===== config.mk =====
export PLATFORM = ihp-sg13g2
export DESIGN_NAME = burst_target_mem
export DESIGN_NICKNAME = d
export VERILOG_FILES = /design/src/rtl/burst_target_mem.sv
export SDC_FILE = /design/constraint.sdc
export NUM_CORES = 2
export LEC_CHECK = 0
export BUFFER_PORTS_ARGS = -buffer_cell sg13g2_buf_4
export CAP_MARGIN = 20
export CORE_MARGIN = 22
export CORE_UTILIZATION = 47
export CTS_CLUSTER_SIZE = 6
export DETAILED_ROUTE_END_ITERATION = 8
export GPL_ROUTABILITY_DRIVEN = 0
export PLACE_DENSITY = 0.73
export REMOVE_ABC_BUFFERS = 1
export SETUP_SLACK_MARGIN = 0.1
export SLEW_MARGIN = 20
export SYNTH_ARGS = -nofsm -noshare
export SYNTH_HDL_FRONTEND = slang
export SYNTH_SLANG_ARGS = --single-unit

===== constraint.sdc =====
create_clock -name clk -period 2.3 [get_ports clk]
set_input_delay 0.46 -clock clk [delete_from_list [all_inputs] [get_ports clk]]
set_output_delay 0.46 -clock clk [all_outputs]
set_load 0.01 [all_outputs]

===== src/rtl/burst_target_mem.sv =====
// Burst-side target: accepts write bursts into a 2^AW x DW memory and returns read bursts from it,
// with a programmable write ready-throttle and a sticky write-framing error flag.
module burst_target_mem #(
    parameter int DW = 8,
    parameter int AW = 8
) (
    input  logic          clk,
    input  logic          rst_n,
    input  logic          wr_valid,
    input  logic [DW-1:0] wr_data,
    input  logic          wr_last,
    input  logic [7:0]    wr_length,
    output logic          wr_ready,
    input  logic          rd_req,
    input  logic [7:0]    rd_length,
    input  logic          rd_ready,
    output logic          rd_valid,
    output logic [DW-1:0] rd_data,
    output logic          rd_last,
    input  logic [7:0]    cfg_max_burst,
    input  logic          cfg_stall_en,
    input  logic [3:0]    cfg_stall_period,
    output logic          busy,
    output logic          frame_err
);

    // state  | meaning
    // IDLE   | waiting for a first write beat or a read request
    // WRITE  | accepting write beats until len_q beats are stored
    // READ   | returning one beat per cycle while rd_ready is high
    // RD_GAP | one idle cycle between read bursts
    // DONE   | one cycle of completion before IDLE
    typedef enum logic [2:0] {IDLE, WRITE, READ, RD_GAP, DONE} state_t;

    state_t state, state_nx;

    logic [DW-1:0] mem [0:(1<<AW)-1];

    logic [AW-1:0] addr, addr_nx;
    logic [7:0]    len_q, len_nx;
    logic [7:0]    beat_cnt, beat_nx, beat_inc;
    logic [8:0]    burst_cnt, burst_nx, burst_inc;
    logic [3:0]    stall_cnt, stall_nx;
    logic [8:0]    max_eff;
    logic          wr_acc, throttle_en, stall_now;
    logic          err_nx, mem_we, rd_ld, rd_valid_nx, rd_last_nx, ready_nx, busy_nx;

    assign max_eff     = (cfg_max_burst == 8'd0) ? 9'd256 : {1'b0, cfg_max_burst};
    assign wr_acc      = wr_valid & wr_ready;
    assign throttle_en = cfg_stall_en && (cfg_stall_period != 4'd0);
    assign beat_inc    = beat_cnt + 8'd1;
    assign burst_inc   = burst_cnt + 9'd1;

    always_comb begin
        state_nx    = state;
        addr_nx     = addr;
        len_nx      = len_q;
        beat_nx     = beat_cnt;
        burst_nx    = burst_cnt;
        stall_nx    = stall_cnt;
        err_nx      = frame_err;
        mem_we      = 1'b0;
        rd_ld       = 1'b0;
        rd_valid_nx = 1'b0;
        rd_last_nx  = 1'b0;
        stall_now   = 1'b0;
        case (state)
            IDLE: begin
                if (wr_acc) begin
                    if (wr_length == 8'd0) begin
                        err_nx = 1'b1;
                    end else begin
                        mem_we   = 1'b1;
                        len_nx   = wr_length;
                        addr_nx  = addr + 1'b1;
                        beat_nx  = 8'd1;
                        burst_nx = wr_last ? 9'd0 : 9'd1;
                        if (wr_length == 8'd1 && !wr_last) err_nx = 1'b1;
                        // stall_cnt holds beats remaining until the next throttle cycle
                        stall_now = throttle_en && (cfg_stall_period == 4'd1);
                        stall_nx  = stall_now ? cfg_stall_period : cfg_stall_period - 4'd1;
                        state_nx  = (wr_length == 8'd1) ? DONE : WRITE;
                    end
                end else if (rd_req) begin
                    len_nx   = rd_length;
                    addr_nx  = '0;
                    beat_nx  = 8'd0;
                    burst_nx = 9'd0;
                    state_nx = (rd_length == 8'd0) ? DONE : READ;
                end
            end
            WRITE: begin
                if (wr_acc) begin
                    mem_we   = 1'b1;
                    addr_nx  = addr + 1'b1;
                    beat_nx  = beat_inc;
                    burst_nx = wr_last ? 9'd0 : burst_inc;
                    if (burst_inc > max_eff) err_nx = 1'b1;
                    if (beat_inc == len_q) begin
                        state_nx = DONE;
                        if (!wr_last) err_nx = 1'b1;
                    end
                    stall_now = throttle_en && (stall_cnt == 4'd1);
                    stall_nx  = stall_now ? cfg_stall_period : stall_cnt - 4'd1;
                end
            end
            READ: begin
                if (rd_ready) begin
                    rd_ld       = 1'b1;
                    rd_valid_nx = 1'b1;
                    addr_nx     = addr + 1'b1;
                    beat_nx     = beat_inc;
                    burst_nx    = burst_inc;
                    rd_last_nx  = (burst_inc == max_eff) || (beat_inc == len_q);
                    if (beat_inc == len_q)       state_nx = DONE;
                    else if (burst_inc == max_eff) state_nx = RD_GAP;
                end
            end
            RD_GAP: begin
                burst_nx = 9'd0;
                state_nx = READ;
            end
            DONE: begin
                state_nx = IDLE;
                addr_nx  = '0;
                len_nx   = 8'd0;
                beat_nx  = 8'd0;
                burst_nx = 9'd0;
                stall_nx = 4'd0;
            end
            default: state_nx = IDLE;
        endcase
        ready_nx = (state_nx == IDLE) || ((state_nx == WRITE) && !stall_now);
        busy_nx  = (state_nx != IDLE);
    end

    always_ff @(posedge clk or negedge rst_n) begin
        if (!rst_n) begin
            state     <= IDLE;
            addr      <= '0;
            len_q     <= 8'd0;
            beat_cnt  <= 8'd0;
            burst_cnt <= 9'd0;
            stall_cnt <= 4'd0;
            wr_ready  <= 1'b1;
            rd_valid  <= 1'b0;
            rd_data   <= '0;
            rd_last   <= 1'b0;
            busy      <= 1'b0;
            frame_err <= 1'b0;
        end else begin
            state     <= state_nx;
            addr      <= addr_nx;
            len_q     <= len_nx;
            beat_cnt  <= beat_nx;
            burst_cnt <= burst_nx;
            stall_cnt <= stall_nx;
            wr_ready  <= ready_nx;
            rd_valid  <= rd_valid_nx;
            rd_last   <= rd_last_nx;
            busy      <= busy_nx;
            frame_err <= err_nx;
            if (rd_ld) rd_data <= mem[addr];
        end
    end

    // Memory contents survive reset.
    always_ff @(posedge clk) begin
        if (mem_we) mem[addr] <= wr_data;
    end

endmodule


===== ihp-sg13g2_excerpts/config.mk =====
# From ihp-sg13g2/config.mk (excerpt)
# The design's config.mk overrides what is set with ?=.
export DONT_USE_CELLS += \
sg13g2_lgcp_1 \
sg13g2_sighold \
sg13g2_slgcp_1 \
sg13g2_dfrbp_2
export IO_PLACER_V ?= Metal2
export IO_PLACER_H ?= Metal3
export CORE_MARGIN ?= 17.5
export PLACE_DENSITY ?= 0.65
export MIN_ROUTING_LAYER    ?= Metal2
export MAX_ROUTING_LAYER    ?= Metal5

===== ihp-sg13g2_excerpts/tech.lef =====
# From ihp-sg13g2/lef/sg13g2_tech.lef (excerpt)
LAYER Metal1
  TYPE ROUTING ;
  DIRECTION HORIZONTAL ;
  PITCH 0.42 ;
  WIDTH 0.16 ;
END Metal1
LAYER Metal2
  TYPE ROUTING ;
  DIRECTION VERTICAL ;
  PITCH 0.48 ;
  WIDTH 0.20 ;
END Metal2
LAYER Metal3
  TYPE ROUTING ;
  DIRECTION HORIZONTAL ;
  PITCH 0.42 ;
  WIDTH 0.20 ;
END Metal3
LAYER Metal4
  TYPE ROUTING ;
  DIRECTION VERTICAL ;
  PITCH 0.48 ;
  WIDTH 0.20 ;
END Metal4
LAYER Metal5
  TYPE ROUTING ;
  DIRECTION HORIZONTAL ;
  PITCH 0.42 ;
  WIDTH 0.20 ;
END Metal5
# From ihp-sg13g2/lef/sg13g2_stdcell.lef (excerpt)
SITE CoreSite
  CLASS CORE ;
  SIZE 0.48 BY 3.78 ;
END CoreSite

===== ihp-sg13g2_excerpts/setRC.tcl =====
# From ihp-sg13g2/setRC.tcl (excerpt)
# kohm/um and pF/um, for estimates until the routed wires are extracted.
set_layer_rc -layer Metal2 -resistance 2.53519E-03 -capacitance 1.69121E-04
set_layer_rc -layer Metal3 -resistance 1.54329E-03 -capacitance 1.82832E-04
set_layer_rc -layer Metal4 -resistance 6.31424E-04 -capacitance 1.66454E-04
set_layer_rc -layer Metal5 -resistance 6.84051E-04 -capacitance 8.57431E-05
set_wire_rc -signal -resistance 2.07259E-03 -capacitance 1.73072E-04
set_wire_rc -clock -resistance 2.48603E-03 -capacitance 1.44812E-04

===== ihp-sg13g2_excerpts/cells.lib =====
/* An excerpt, not the whole library; the values are those that the flow read. Cells: for some kinds
   of gate, the type with the most total area after synthesis. It also covers part of the worst
   setup path after synthesis. Some of that path's arcs have their delay table, in full. Other
   cells, attributes and tables are omitted. */
/* ihp-sg13g2/lib/sg13g2_stdcell_typ_1p20V_25C.lib */
library (sg13g2_stdcell_typ_1p20V_25C) {
  delay_model : table_lookup;
  capacitive_load_unit (1,pf);
  leakage_power_unit : "1pW";
  time_unit : "1ns";
  voltage_unit : "1V";
  nom_temperature : 25;
  nom_voltage : 1.2;
  operating_conditions (sg13g2_stdcell_typ_1p20V_25C) {
    process : 1;
    temperature : 25;
    voltage : 1.2;
  }
  lu_table_template (TIMING_DELAY_7x7ds1) {
    variable_1 : input_net_transition;
    variable_2 : total_output_net_capacitance;
  }
  cell (sg13g2_a22oi_1) {
    area : 10.8486;
    cell_leakage_power : 138.865;
    pin (Y) {
      direction : "output";
      function : "!((A1*A2)+(B1*B2))";
    }
    pin (A1) {
      direction : "input";
      capacitance : 0.00310361;
    }
    pin (A2) {
      direction : "input";
      capacitance : 0.00309569;
    }
    pin (B1) {
      direction : "input";
      capacitance : 0.00303787;
    }
    pin (B2) {
      direction : "input";
      capacitance : 0.00301539;
    }
  }
  cell (sg13g2_buf_16) {
    area : 45.36;
    pin (X) {
      direction : "output";
      function : "A";
      timing () {
        related_pin : "A";
        timing_sense : positive_unate;
        timing_type : combinational;
        cell_fall (TIMING_DELAY_7x7ds1) {
          index_1 ("0.0186, 0.0966, 0.174, 0.3294, 0.6408, 1.263, 2.5074");
          index_2 ("0.001, 0.3744, 0.624, 1.0368, 1.728, 2.88, 4.8");
          values ( \
            "0.0631229, 0.12956, 0.165312, 0.223308, 0.320019, 0.480939, 0.749005", \
            "0.100157, 0.167888, 0.203552, 0.261638, 0.358405, 0.519348, 0.78702", \
            "0.124746, 0.194519, 0.230303, 0.288416, 0.385101, 0.546034, 0.813954", \
            "0.160312, 0.234926, 0.270804, 0.328902, 0.425571, 0.586231, 0.854067", \
            "0.208986, 0.292811, 0.329244, 0.386726, 0.482565, 0.643289, 0.910704", \
            "0.26891, 0.367907, 0.406347, 0.464199, 0.560185, 0.719694, 0.985989", \
            "0.346639, 0.465055, 0.50836, 0.569306, 0.66554, 0.826143, 1.0922" \
          );
        }
      }
    }
    pin (A) {
      direction : "input";
      capacitance : 0.0170499;
    }
  }
  cell (sg13g2_buf_8) {
    area : 23.5872;
    cell_leakage_power : 692.69;
    pin (X) {
      direction : "output";
      function : "A";
    }
    pin (A) {
      direction : "input";
      capacitance : 0.00856578;
    }
  }
  cell (sg13g2_dfrbpq_1) {
    area : 48.9888;
    cell_leakage_power : 510.516;
    pin (Q) {
      direction : "output";
      function : "IQ";
    }
    pin (CLK) {
      direction : "input";
      capacitance : 0.00276968;
    }
    pin (D) {
      direction : "input";
      capacitance : 0.00141962;
    }
    pin (RESET_B) {
      direction : "input";
      capacitance : 0.00508666;
    }
    ff (IQ,IQN) {
      clear : "RESET_B'";
      clocked_on : "CLK";
      next_state : "D";
    }
  }
  cell (sg13g2_mux2_1) {
    area : 18.144;
    cell_leakage_power : 246.339;
    pin (X) {
      direction : "output";
      function : "(!S*A0)+(S*A1)";
    }
    pin (A0) {
      direction : "input";
      capacitance : 0.00278055;
    }
    pin (A1) {
      direction : "input";
      capacitance : 0.00288461;
    }
    pin (S) {
      direction : "input";
      capacitance : 0.00505031;
    }
  }
  cell (sg13g2_nor2_2) {
    area : 10.8864;
    cell_leakage_power : 165.861;
    pin (Y) {
      direction : "output";
      function : "!(A+B)";
      timing () {
        related_pin : "A";
        timing_sense : negative_unate;
        timing_type : combinational;
        cell_rise (TIMING_DELAY_7x7ds1) {
          index_1 ("0.0186, 0.0966, 0.174, 0.3294, 0.6408, 1.263, 2.5074");
          index_2 ("0.001, 0.0234, 0.039, 0.0648, 0.108, 0.18, 0.3");
          values ( \
            "0.0393946, 0.106203, 0.15156, 0.226241, 0.351065, 0.55913, 0.905332", \
            "0.0627281, 0.136898, 0.183051, 0.258155, 0.383367, 0.591488, 0.938075", \
            "0.0745904, 0.16073, 0.209575, 0.286174, 0.411712, 0.620061, 0.966714", \
            "0.0886413, 0.198483, 0.254663, 0.338018, 0.468399, 0.678387, 1.02547", \
            "0.103554, 0.253653, 0.325128, 0.424193, 0.570256, 0.792368, 1.14477", \
            "0.12346, 0.326083, 0.422011, 0.551189, 0.728166, 0.984079, 1.36435", \
            "0.151259, 0.4223, 0.551574, 0.725507, 0.961217, 1.27751, 1.72753" \
          );
        }
      }
    }
    pin (A) {
      direction : "input";
      capacitance : 0.00580332;
    }
    pin (B) {
      direction : "input";
      capacitance : 0.00560432;
    }
  }
}

# [Cells and area after synthesis, for the excerpt's cell types]
[synth_cells_by_type] cell_type="dfrbpq_1" count=2101 area_um2=102925.5
[synth_cells_by_type] cell_type="mux2_1" count=2107 area_um2=38229.4
[synth_cells_by_type] cell_type="buf_8" count=222 area_um2=5236.4
[synth_cells_by_type] cell_type="nor2_2" count=137 area_um2=1491.4
[synth_cells_by_type] cell_type="a22oi_1" count=132 area_um2=1432.0
[synth_cells_by_type] cell_type="buf_16" count=9 area_um2=408.2
[synth_cells_by_type] cell_type="other types (34)" count=2300 area_um2=35908.8
[synth_cells_by_type] cell_type="all cells" count=7008 area_um2=185631.7

# [Worst setup path after synthesis, arc by arc]
# Ideal clock, no wire load.
[synth_launch] path_kind="input to register" input_arrival_ns=0.4600
[synth_path_arcs] cell_type="nor2b_2" arc="B_N->Y" edges="rise->rise" input_transition_ns=0.0000 fanout=1 output_load_pF=0.0087 arc_delay_ns=0.0923 out_arrival_ns=0.5523
[synth_path_arcs] cell_type="buf_8" arc="A->X" edges="rise->rise" input_transition_ns=0.0576 fanout=7 output_load_pF=0.0203 arc_delay_ns=0.0824 out_arrival_ns=0.6346
[synth_path_arcs] cell_type="and2_2" arc="A->X" edges="rise->rise" input_transition_ns=0.0254 fanout=1 output_load_pF=0.0087 arc_delay_ns=0.0984 out_arrival_ns=0.7330
[synth_path_arcs] cell_type="buf_8" arc="A->X" edges="rise->rise" input_transition_ns=0.0369 fanout=4 output_load_pF=0.0147 arc_delay_ns=0.0701 out_arrival_ns=0.8031
[synth_path_arcs] cell_type="nand2_2" arc="A->Y" edges="rise->fall" input_transition_ns=0.0218 fanout=4 output_load_pF=0.0225 arc_delay_ns=0.0763 out_arrival_ns=0.8794
[synth_path_arcs] cell_type="nor3_2" arc="C->Y" edges="fall->rise" input_transition_ns=0.0803 fanout=4 output_load_pF=0.0230 arc_delay_ns=0.1666 out_arrival_ns=1.0460
[synth_path_arcs] cell_type="nand2_2" arc="B->Y" edges="rise->fall" input_transition_ns=0.1826 fanout=1 output_load_pF=0.0084 arc_delay_ns=0.0932 out_arrival_ns=1.1392
[synth_path_arcs] cell_type="buf_8" arc="A->X" edges="fall->fall" input_transition_ns=0.0556 fanout=7 output_load_pF=0.0519 arc_delay_ns=0.0988 out_arrival_ns=1.2379
[synth_path_arcs] cell_type="buf_16" arc="A->X" edges="fall->fall" input_transition_ns=0.0358 fanout=10 output_load_pF=0.0581 arc_delay_ns=0.0815 out_arrival_ns=1.3194
[synth_path_arcs] cell_type="nor2_2" arc="A->Y" edges="fall->rise" input_transition_ns=0.0273 fanout=1 output_load_pF=0.0087 arc_delay_ns=0.0653 out_arrival_ns=1.3847
[synth_path_arcs] cell_type="buf_8" arc="A->X" edges="rise->rise" input_transition_ns=0.0617 fanout=8 output_load_pF=0.0408 arc_delay_ns=0.0924 out_arrival_ns=1.4772
[synth_path_arcs] cell_type="mux2_2" arc="S->X" edges="rise->fall" input_transition_ns=0.0354 fanout=1 output_load_pF=0.0014 arc_delay_ns=0.1679 out_arrival_ns=1.6450
[synth_capture] arrival_ns=1.6450 t_required_ns=2.1767 slack_ns=0.5317

==> key figures <==
Global routing
  – First-pass GRT wire length: 600.8 mm
  – Vias in the first global route: 68,010
  – Initial antenna violation count: 2
  – GRT Total Usage: 11.81%
  – Total global routing overflow: 0
  – Largest net degree at the start of global routing: 17

Hold path
  – Hold WC Path Type: in2reg

Placement
  – Placed insts: roughly 9,400
  – DPL Wire Length: 324.4 mm
  – DP Area: 200,100 um^2
  – Port Buffers: 55

Layout
  – Finished Cell Area: 222,500 um^2
  – N_diodes: 0
  – Layout cell share with drive strength beyond 1: 13.02%
  – Final cell count without fillers: 9,886
  – Layout area overhead: 19.88%
  – Final Net Count: 9,896
  – Fillers: 18,690

Die
  – Die Span Y: 672.5 um
  – DIE AREA: 452,200 um^2
  – CORE AREA: 394,300 um^2
  – # rows: 166
  – Initial core utilization: 47.09%
  – Die width: just under 700 um
  – Tap Cells: 0
  – Num ports: 56

Setup path
  – Crit-path cells: nand2b_2 > buf_1 > nor3_2 > nand2_2 > a22oi_1 > buf_1 > nor4_1 > buf_2 > and4_1 > a22oi_1
  – Critical Path AT: 2.56 ns
  – Required @ worst endpoint: 2.63 ns
  – Max stage delay cell, worst path: nor3_2
  – Crit-path max FO: 8
  – Worst path buffer plus inverter count: 3
  – CP endpoint kind: flop
  – CP delay by family, top: simple AND/OR/NAND/NOR gates
  – Setup crit start kind: flop
  – CP max stage delay: 0.31 ns
  – Kind of critical path: reg2reg

STA
  – Setup_tns: 0 ns
  – Worst Skew: 0.01362 ns
  – Final hold vios: 0
  – RSZ-0062 raised after global routing: true
  – Final worst path period need: approximately 2.2 ns
  – # setup viols final: 0
  – Slew @ Worst Pin: 0.5027 ns
  – Fmax: between 400 and 500 MHz
  – Relative slew margins: about 80%
  – Max-fanout violation count: 1
  – Slew Limit Fails: 0
  – Period Utilization, post-route: 96.71%

Clock tree
  – CTS buffer count: 432
  – CTS tree: built
  – Root buffer cell: buf_16
  – Worst-path clk slew: roughly 0.020 ns
  – H-tree depth: 6
  – Clock Path Buffers: 4
  – Worst-Skew Late Latency: approximately 0.47 ns
  – Sink Count: ~2,100

Detailed routing
  – Drt pass-1 iters: 5
  – WL final: 428.5 mm
  – Via density per instance: 6.570
  – WL/cell: 43.35 um
  – Remaining antenna violation count after routing: 0
  – DRT iter0 DRCs: 4,544
  – Drc violations: 0
  – DR vias: 64,950

Run status
  – Outcome: finished with violations
  – Failing checks: fanout limit

Pwr
  – Net Sw Power: ~22 mW
  – Share of total power in the clock network: 37.2%
  – Sw Ratio: between 10% and 20%
  – Leakage: 12,510 nW
  – Int Pwr: a little over 90 mW
  – Part of the power in registers: 44.6%
  – VDD IR-drop max: 0.01090 V
  – P per Cell Area: around 510 nW/um^2
  – Comb power frac: 18.2%

Yosys
  – Ys flop type: dfrbpq_1
  – Register area share after synthesis: ~55%
  – Synth Instances: 7,008
  – Yosys cell types: 40
  – Flops & latches, synth: 2,101
  – Mean Syn Cell Area: roughly 26 um^2
  – Synth warnings: 1
  – Post-Syn Area: between 150,000 and 200,000 um^2

Flow run
  – Max Cap Viol: 0
==> cells by family after synthesis <==
family | count (synthesis) | share of synthesized area (%)
compound gates | 403 | 2.273
xor+xnor | 12 | 0.09383
buf+inv | 913 | 6.635
flops | 2101 | 55.45
mux | 2602 | 30.68
other cells | 1 | 0.003910
simple gates | 976 | 4.872
==> repair_timing <==
item / in CTS / in global routing
setup buffers: 0 / 43
pin swaps: 14 / 59
cloned: 0 / 0
hold buffers: 0 / 1
gates resized for setup: 40 / 72
hold endpoints to repair: 0 / 1
setup endpoints to repair: 344 / 454
==> cell usage in the layout, fill, tap and decap left out, types with 3 or more instances in the layout <==
cell type	synthesis	final
mux2_1	2107	2106
dfrbpq_1	2101	2099
tiehi	1	2048
buf_1	291	673
mux4_1	487	487
buf_16	9	474
buf_2	147	266
buf_4	209	193
nand2_1	169	165
nor2_2	137	155
nand3_1	154	154
o21ai_1	137	137
a22oi_1	132	132
nor2_1	140	122
buf_8	222	100
nand2b_1	90	88
a21oi_1	65	63
nand2_2	55	59
nand4_1	45	45
a221oi_1	43	43
nor3_1	35	34
inv_1	34	34
a21o_1	26	25
nor2b_1	27	24
nor4_1	27	23
and2_1	20	18
or2_1	20	18
and4_1	16	15
and3_1	15	15
mux2_2	8	9
nand3b_1	8	8
xnor2_1	7	7
or4_1	6	6
nor3_2	5	6
xor2_1	5	5
nor4_2	1	5
or3_1	4	4
nor2b_2	1	4
and2_2	1	3
==> power by group through the flow <==
stage | Combinational (mW) | Sequential, mW | Clock [mW]
3_5_place_dp | 20.0 | 50.9 | 0
5_1_grt | 21.3 | 50.6 | 43.5
2_1_floorplan | 11.8 | 51.4 | 0
3_3_place_gp | 20.0 | 50.9 | 0
4_1_cts | 20.2 | 50.6 | 42.1
6_report | 20.7 | 50.6 | 42.2
==> flip-flops by register name, indices dropped and copies added, names as in the netlist, 3 cells and up <==
name       cells
addr           8
stall_cnt      4
rd_data        8
beat_cnt       8
len_q          8
mem         2048
state          3
burst_cnt      9
==> layout make-up <==
cell class | instances | area, um^2 | area share, %
clock inverter | 2 | 16.33 | 0.007338
inverter | 35 | 194.1 | 0.08724
clock buffer | 465 | 21090 | 9.478
sequential | 2101 | 102900 | 46.25
tie | 2048 | 14860 | 6.679
multi-input combinational | 3993 | 70560 | 31.71
timing repair buffer | 1242 | 12880 | 5.789
==> worst paths after layout <==
kind                        startpoint          end  slack, ns  depth (start not counted)
max reg2reg                    addr[5]   rd_data[4]       0.08                         10
min reg2reg                mem[242][1]  mem[242][1]       0.31                          1
max in group asynchronous        rst_n   rd_data[6]       1.21                          4
min                         wr_data[4]  mem[108][4]       0.27                          2
max                            addr[5]   rd_data[4]       0.08                         10
min in group asynchronous        rst_n     wr_ready       0.58                          2
==> cells in the mapped netlist (all sizes together), types with 40 or more instances <==
| cell type | instances | area share [%] |
|---|---|---|
| a21oi | 65 | 0.32 |
| a221oi | 43 | 0.34 |
| a22oi | 132 | 0.77 |
| buf | 878 | 6.5 |
| dfrbpq | 2101 | 55 |
| mux2 | 2115 | 21 |
| mux4 | 487 | 10 |
| nand2 | 224 | 0.98 |
| nand2b | 90 | 0.44 |
| nand3 | 154 | 0.75 |
| nand4 | 45 | 0.26 |
| nor2 | 277 | 1.4 |
| nor3 | 40 | 0.22 |
| o21ai | 137 | 0.67 |
==> per-stage QoR <==
stage | hold WS, ns | utilization [%] | power, mW | setup slack, ns
after floorplan | 0.2705 | - | 63.22 | -15.28
after global placement | 0.2860 | 50.75 | 70.84 | -0.2137
after detailed placement | 0.3084 | 50.75 | 70.96 | -0.2276
after CTS | 0.06622 | 56.15 | 112.8 | 0.1004
after global routing | 0.06865 | 56.45 | 115.5 | 0.09589
final | 0.2667 | 56.45 | 113.5 | 0.07577
==> metal layers <==
layer	global-route usage (%)	wire length [um]	vias to the layer above	share of wire (%)
Metal5	0.3825	5102	-	1.2
Metal4	0.8302	21700	208	5.1
Metal3	19.09	189600	2145	44
Metal2	27.71	212200	31230	50
Metal1	-	-	31370	-
Power figures use the tool's default switching activity.
